## config.mk

```make
export PLATFORM = ihp-sg13g2
export DESIGN_NAME = cs_window_filter
export DESIGN_NICKNAME = d
export VERILOG_FILES = /design/src/rtl/cs_window_filter.sv
export SDC_FILE = /design/constraint.sdc
export NUM_CORES = 1
export LEC_CHECK = 0
export ABC_AREA = 0
export BUFFER_PORTS_ARGS = -buffer_cell sg13g2_buf_4
export CORE_ASPECT_RATIO = 1.75
export CORE_MARGIN = 20
export CORE_UTILIZATION = 60
export CTS_CLUSTER_DIAMETER = 200
export CTS_CLUSTER_SIZE = 4
export DETAILED_ROUTE_END_ITERATION = 16
export GPL_ROUTABILITY_DRIVEN = 0
export PLACE_DENSITY = 0.77
export SYNTH_ARGS = -nofsm -noshare
export SYNTH_HDL_FRONTEND = slang
export SYNTH_SLANG_ARGS = --single-unit
```

## constraint.sdc

```tcl
create_clock -name clk -period 23.1 [get_ports clk]
set_input_delay 2.31 -clock clk [delete_from_list [all_inputs] [get_ports clk]]
set_output_delay 2.31 -clock clk [all_outputs]
set_load 0.01 [all_outputs]
```

## src/rtl/cs_window_filter.sv

```systemverilog
// rtl/cs_window_filter.sv - sliding-window approximate-average filter
// Stage 1 holds the window and running sum; stage 2 registers the selected result.
module cs_window_filter #(
  parameter  int DATA_W = 8,
  parameter  int DEPTH  = 9,
  parameter  int SHIFT  = 3,
  localparam int SUM_W  = DATA_W + $clog2(DEPTH + 1),
  localparam int Y_W    = DATA_W + $clog2(2 * DEPTH) - SHIFT
) (
  input  logic              clk,
  input  logic              reset,
  input  logic              in_valid,
  input  logic [DATA_W-1:0] x,
  input  logic              mode,
  input  logic              flush,
  output logic [Y_W-1:0]    y,
  output logic              y_valid,
  output logic              window_full
);

  localparam int CNT_W  = $clog2(DEPTH + 1);
  localparam int FULL_W = DATA_W + $clog2(2 * DEPTH);

  logic [DATA_W-1:0] w [DEPTH];
  logic [SUM_W-1:0]  sum;
  logic [CNT_W-1:0]  cnt;
  logic              acc_d;

  logic [SUM_W-1:0]  avg;
  logic [DATA_W-1:0] x_appr;
  logic [FULL_W-1:0] appr_full;
  logic [Y_W-1:0]    result;
  logic              cnt_full;

  assign cnt_full    = (cnt == CNT_W'(DEPTH));
  assign window_full = cnt_full;

  always_ff @(posedge clk) begin
    if (reset || flush) begin
      for (int i = 0; i < DEPTH; i++) w[i] <= '0;
      sum   <= '0;
      cnt   <= '0;
      acc_d <= 1'b0;
    end else if (in_valid) begin
      w[0] <= x;
      for (int i = 1; i < DEPTH; i++) w[i] <= w[i-1];
      // The window sum is bounded by DEPTH * max sample, so SUM_W never wraps.
      sum   <= sum - SUM_W'(w[DEPTH-1]) + SUM_W'(x);
      if (!cnt_full) cnt <= cnt + CNT_W'(1);
      acc_d <= 1'b1;
    end else begin
      acc_d <= 1'b0;
    end
  end

  always_comb begin
    avg    = sum / SUM_W'(DEPTH);
    x_appr = '0;
    for (int i = 0; i < DEPTH; i++) begin
      if ((SUM_W'(w[i]) <= avg) && (w[i] >= x_appr)) x_appr = w[i];
    end
    appr_full = FULL_W'(sum) + FULL_W'(DEPTH) * FULL_W'(x_appr);
    result    = mode ? Y_W'(avg) : Y_W'(appr_full >> SHIFT);
  end

  always_ff @(posedge clk) begin
    if (reset) begin
      y       <= '0;
      y_valid <= 1'b0;
    end else if (flush) begin
      y_valid <= 1'b0;
    end else begin
      y_valid <= acc_d && cnt_full;
      if (acc_d && cnt_full) y <= result;
    end
  end

endmodule

```

==> flow_summary_export.csv, run 1 <==
group,metric,value,unit
routing,metal3_length,18860,um
global_routing,gr-total-overflow,0,
setup_path,arrival,10.50,ns
cts,clock-sinks,100,
power_and_ir_drop,p_int,752.4,uW
outcome,status,"finished with violations",
min_path,min_path_cells,2,
routing,drtIter0Drc,1507,
timing,skew,0.006602,ns
setup_path,worstPathMaxFanout,8,
timing,tns,0,ns
synthesis,syn_area_per_cell,11.64,sq um
die,core_area,0.03825,sq mm
layout,final_cell_mix,"nand2_1 (302), a21oi_1 (206), o21ai_1 (162)",
timing,worst_slew_pin_slew,0.7185,ns
routing,vias_per_cell,7.176,
routing,metal2Wirelength,26840,um
setup_path,end_kind,"flip-flop",
power_and_ir_drop,irDropWorstVdd,6052,uV
placement,hpwl,44210,um
synthesis,yosysUniqueCellTypes,42,
setup_path,reg2reg_slack,12.79,ns
timing,hold_viol,0,
timing,drv_fanout,1,
synthesis,ys.flop_type,"dfrbpq_1",
synthesis,seq_area_frac_synth,21.03,%
synthesis,netlist_area,0.02330,sq mm
global_routing,antenna_found_initial,0,
die,die-height,300.7,um
cts,cts_resized,0,
power_and_ir_drop,switchingPower,709.2,uW
global_routing,grt_first_pass_wirelength,85080,um
timing,rsz0062_at_grt,"no",
routing,routed_wirelength,54730,um
timing,layout_setup_ws,12.79,ns
cts,post-cts-setup-buffers,0,
synthesis,synth.area.top_cells,"dfrbpq_1 (21%), nand2_1 (9.4%), a21oi_1 (8.0%)",
timing,fmax,96.97,MHz
synthesis,yosysTopAreaCell,"dfrbpq_1",
power_and_ir_drop,power_density,61.95,mW/mm^2
routing,top_layer_used,"Metal5",
setup_path,crit_path_start_kind,"flip-flop",
synthesis,ys_ff_latch,100,
cts,cts_tree,"done",
setup_path,cpPeakStageDelay,0.35,ns
timing,max-slew-margin-rel,71.34,%
cts,clock_latency,0.31,ns
layout,areaGrowthSynthToFinish,1.332,%
die,fp.dieArea,0.05682,sq mm
setup_path,rr_startpoint,"sum[10]",
timing,min_period,10.31,ns
die,die_x,189.0,um
routing,avgRoutedWirePerCell,27.15,um
layout,layout-drive-gt1-share,4.315,%
routing,num_vias,14467,
cts,h-tree-depth,4,
power_and_ir_drop,p_sw_share,48.49,%
placement,portBuffers,24,
setup_path,path_common_cell,"buf_1",
placement,dpl_worst_slack,13.11,ns
setup_path,worstReg2RegEnd,"y[7]",
power_and_ir_drop,p_leak,0.9897,uW
layout,nFillCells,2241,
power_and_ir_drop,combPwrFrac,72.4,%
outcome,violations,"fanout limit",
die,row_count,68,
timing,finalSetupViolCount,0,
timing,drv_slew,0,
global_routing,grt_pass1_vias,12767,
min_path,hp-start,"y[0]",
routing,drc,0,
layout,antennaDiodeCount,0,
setup_path,cp.required,23.29,ns
die,top_level_ports,25,
synthesis,synthCells,2002,
layout,final_common_cell,"nand2_1",
job,cap_violations,0,
routing,ant_nets,0,
power_and_ir_drop,pwr-share-clk,11.3,%
routing,dr.pass1.iters,5,
cts,path_clk_slew,0.03,ns
setup_path,worstSetupPathType,"reg2reg",
setup_path,critPathSlowestCell,"a221oi_1",
timing,finalCritPeriodShare,44.64,%
cts,cts_root_buf,"buf_8",
cts,cts_made_buffers,17,
cts,clockBufferDepth,2,
placement,dp_cells,1987,
setup_path,reg2regPathDepth,57,
synthesis,synth_warnings,1,
min_path,hold_path_end,"y[0]",
min_path,hold_path_class,"reg2reg",
layout,design.final.nets,2019,
global_routing,gr-usage-all-layers,12.75,%
die,n_tap_cell,0,
power_and_ir_drop,total_power,1463,uW
die,start_util,60.92,%
global_routing,grt_max_degree,17,
layout,finalNonFillerCells,2016,
synthesis,synth_top_area_share,21.03,%
cts,hold_buffers,0,
routing,wl_metal4,8918,um
power_and_ir_drop,pwr-share-seq,16.3,%
==> critical path, delay by kind of cell (launching register included) <==
family                    cells  cell delay (ns)
AOI/OAI and AO/OA            22             4.08
muxes                         3             0.61
and+or+nand+nor              20             3.21
DFF                           1             0.23
buffers and inverters        11             1.90
xor gates and xnor gates      1             0.15
==> cells by family (layout without fill, tap and decap cells) <==
family | count (synthesis) | count (layout) | share of synthesized area (%)
mux | 40 | 40 | 3.209
other cells | 1 | 100 | 0.03115
compound gates | 569 | 569 | 25.29
flops | 100 | 100 | 21.03
simple gates | 816 | 816 | 30.36
xor+xnor | 114 | 114 | 7.103
buf+inv | 362 | 277 | 12.97
==> flip-flops by register name (all words and copies together) (netlist names) <==
name     count
w           72
sum         12
y           10
cnt          4
acc_d        1
y_valid      1
==> stage by stage <==
stage	hold WS, ns	util [%]	area [sq um]
after CTS	0.3079	61.73	23610
after floorplan	0.3072	-	24020
after global routing	0.3163	61.73	23610
final	0.3096	61.73	23610
after global placement	0.2937	59.60	22800
after detailed placement	0.2982	59.60	22800
==> power groups by stage <==
stage               combinational, uW  clock (uW)  sequential (uW)
finish                           1060         165              239
global route                     1140         173              239
detailed placement               1030           0              241
CTS                              1030         167              239
floorplan                         984           0              239
global placement                 1010           0              241
==> worst max path at each step <==
stage	slack, ns	to	cells after the start	startpoint
final	12.79	y[7]	57	sum[10]
after global routing	12.16	y[7]	57	sum[10]
after CTS	13.07	y[7]	54	sum[10]
after detailed placement	13.11	y[7]	54	sum[10]
after global placement	13.47	y[7]	54	sum[10]
after floorplan	14.84	y[7]	75	sum[10]
==> cell type report <==
class	instances	area, sq um	area share (%)
Multi-Input combinational cell	1539	15370	65.10
Sequential cell	100	4899	20.75
Timing Repair Buffer	149	1256	5.318
Clock buffer	17	749.3	3.174
Tie cell	100	725.8	3.074
Inverter	99	544.3	2.305
Clock inverter	12	65.32	0.2766
==> cell usage after synthesis, types with 25 or more instances <==
library cell and instances:
a221oi_1 55, and2_1 38, buf_1 169, nand3_1 56, a22oi_1 72, buf_2 48, dfrbpq_1 100, a21o_1 55
o21ai_1 162, nand2_1 302, nor3_1 58, buf_4 32, mux2_1 38, a21oi_1 206, nand2b_1 39, inv_1 96
xnor2_1 93, nand4_1 25, nor2_1 150
==> routing by layer <==
| metal | up-vias | track usage [%] |
|---|---|---|
| Metal5 | - | 0 |
| Metal4 | 26 | 2.634 |
| Metal3 | 1124 | 15.13 |
| Metal2 | 6491 | 36.19 |
| Metal1 | 6826 | - |
No activity file was read; power rests on OpenSTA's default activity.
==> inputs of run 2 (changes only) <==
==> constraint.sdc (replaced) <==
create_clock -name clk -period 9.51 [get_ports clk]
set_input_delay 0.951 -clock clk [delete_from_list [all_inputs] [get_ports clk]]
set_output_delay 0.951 -clock clk [all_outputs]
set_load 0.01 [all_outputs]
==> run 2 against run 1 <==
The run still ends with fanout limit unresolved. Routed wire length rose by 4.1%. First-iteration DRC count rose by 5.0%. Power grew to 2.6 times the previous value. Setup slack got worse by 13 ns. Combinational power rose to 2.7 times the previous value. Worst hold slack got worse by 0.0037 ns. Sequential power increased by 140%. Critical path depth up 1. Sequential share of layout area down 0.54 points. Non-clock buffer count rose by 74.
==> flow_summary_export.csv, run 2 (synthesis results as in run 1) <==
group,metric,value,unit
setup_path,critPathSlowestCell,"a221oi_1",
routing,vias_per_cell,7.122,
outcome,status,"finished with violations",
die,die-height,300.7,um
global_routing,gr-usage-all-layers,13.02,%
timing,tns,0,ns
layout,layout-drive-gt1-share,5.694,%
routing,num_vias,14885,
timing,min_period,9.247,ns
setup_path,reg2regPathDepth,58,
cts,path_clk_slew,0.03,ns
timing,drv_fanout,1,
setup_path,end_kind,"flip-flop",
outcome,violations,"fanout limit",
power_and_ir_drop,pwr-share-seq,15.2,%
setup_path,worstSetupPathType,"reg2reg",
layout,antennaDiodeCount,0,
layout,biggestRegsByFlops,"w: 72 flops, sum: 12 flops, y: 10 flops",
global_routing,grt_pass1_vias,12806,
setup_path,worstPathMaxFanout,8,
timing,finalSetupViolCount,0,
die,row_count,68,
cts,hold_buffers,0,
timing,skew,0.007781,ns
power_and_ir_drop,p_leak,0.9708,uW
setup_path,cpPeakStageDelay,0.29,ns
timing,worst_slew_pin_slew,0.7703,ns
die,die_x,189.0,um
die,core_area,0.03825,sq mm
layout,largest_reg_flops,72,
setup_path,reg2reg_slack,0.26,ns
layout,fin_util,63.38,%
min_path,hold_path_end,"y[3]",
global_routing,grt_max_degree,17,
die,fp.dieArea,0.05682,sq mm
cts,cts_root_buf,"buf_8",
timing,drv_slew,0,
timing,fmax,108.1,MHz
layout,final_common_cell,"nand2_1",
setup_path,crit_path_start_kind,"flip-flop",
min_path,hold_path_class,"reg2reg",
setup_path,arrival,9.44,ns
min_path,hp-start,"y[3]",
routing,avgRoutedWirePerCell,27.27,um
cts,h-tree-depth,4,
job,cap_violations,0,
cts,clock_latency,0.31,ns
timing,max-slew-margin-rel,69.28,%
placement,portBuffers,24,
setup_path,cp_top_family,"compound AO/OA/AOI/OAI gates",
cts,clock-sinks,100,
cts,clockBufferDepth,2,
power_and_ir_drop,p_int,1959,uW
routing,drc,0,
routing,routed_wirelength,56990,um
die,start_util,60.92,%
timing,finalCritPeriodShare,97.24,%
cts,cts_made_buffers,17,
routing,ant_nets,0,
layout,top_register,"w",
die,n_tap_cell,0,
layout,areaGrowthSynthToFinish,4.041,%
setup_path,worstReg2RegEnd,"y[7]",
routing,metal3_length,19070,um
power_and_ir_drop,switchingPower,1854,uW
placement,hpwl,44780,um
setup_path,path_common_cell,"a221oi_1",
layout,nFillCells,2139,
min_path,min_path_cells,2,
timing,hold_viol,0,
layout,design.final.nets,2093,
setup_path,rr_startpoint,"sum[7]",
power_and_ir_drop,p_sw_share,48.61,%
global_routing,grt_first_pass_wirelength,86210,um
power_and_ir_drop,irDropWorstVdd,15960,uV
power_and_ir_drop,power_density,157.3,mW/mm^2
routing,top_layer_used,"Metal5",
setup_path,cp.depth,58,
die,top_level_ports,25,
setup_path,cp.buffers_inverters,11,
cts,cts_tree,"done",
global_routing,gr-total-overflow,0,
global_routing,antenna_found_initial,0,
setup_path,cp.required,9.71,ns
layout,final_cell_mix,"nand2_1 (301), a21oi_1 (206), buf_1 (178)",
power_and_ir_drop,combPwrFrac,74.2,%
routing,drtIter0Drc,1582,
power_and_ir_drop,pwr-share-clk,10.5,%
routing,wl_metal4,9929,um
routing,metal2Wirelength,27870,um
routing,dr.pass1.iters,7,
==> run 2: cell types whose count changed in the layout (fill, tap and decap cells not counted), sizes merged <==
cell,previous run,this run
buf,166,240
==> run 2: per-stage QoR <==
stage / hold slack [ns] / area, sq um / total power [uW] / worst slack (ns) / instances
final: 0.3059 / 24240 / 3813 / 0.2626 / 2090
after global routing: 0.3216 / 24240 / 4066 / -0.1720 / 2090
after CTS: 0.3066 / 23730 / 3576 / 0.03128 / 2032
after detailed placement: 0.2980 / 22910 / 3157 / 0.03878 / 2002
after global placement: 0.2980 / 22910 / 3101 / 0.3503 / 2002
after floorplan: 0.3072 / 24020 / 2971 / 1.245 / 2101
==> run 2: worst reg2reg max path, delay by kind of cell (launching register included) <==
family / cells / stage delay, ns
flip-flops: 1 / 0.24
multiplexers: 1 / 0.19
AO/OA/AOI/OAI: 24 / 3.80
AND/OR/NAND/NOR: 20 / 3.18
buffers and inverters: 11 / 1.45
XOR/XNOR: 2 / 0.32
==> run 2: metal layers <==
metal	GRT usage, %	vias to the layer above
Metal5	0	-
Metal4	2.879	24
Metal3	15.13	1232
Metal2	37.17	6645
Metal1	-	6984
==> run 2: area by class of cell <==
type | count | area (sq um) | share of cell area, %
Inverter | 99 | 544.3 | 2.245
Clock inverter | 12 | 65.32 | 0.2694
Clock buffer | 17 | 749.3 | 3.091
Multi-Input combinational cell | 1539 | 15420 | 63.62
Tie cell | 100 | 725.8 | 2.994
Sequential cell | 100 | 4899 | 20.21
Timing Repair Buffer | 223 | 1836 | 7.574
==> run 2: repair_timing <==
item | CTS | global route
resized for setup | 0 | 20
setup buffers | 1 | 58
pin swaps | 1 | 32
setup endpoints to repair | 1 | 10
==> run 2: worst max path at each step <==
stage / startpoint / endpoint / slack [ns]
final: sum[7] / y[7] / 0.26
after CTS: sum[9] / y[7] / 0.03
after floorplan: sum[10] / y[7] / 1.25
after global routing: sum[11] / y[7] / -0.17
after detailed placement: sum[9] / y[7] / 0.04
after global placement: sum[9] / y[7] / 0.35
==> run 2: power groups by stage <==
stage | combinational (uW) | sequential (uW) | clock (uW)
after floorplan | 2390 | 581 | 0
after global placement | 2520 | 586 | 0
after detailed placement | 2570 | 586 | 0
after CTS | 2590 | 580 | 408
after global routing | 3060 | 580 | 424
final | 2830 | 581 | 402
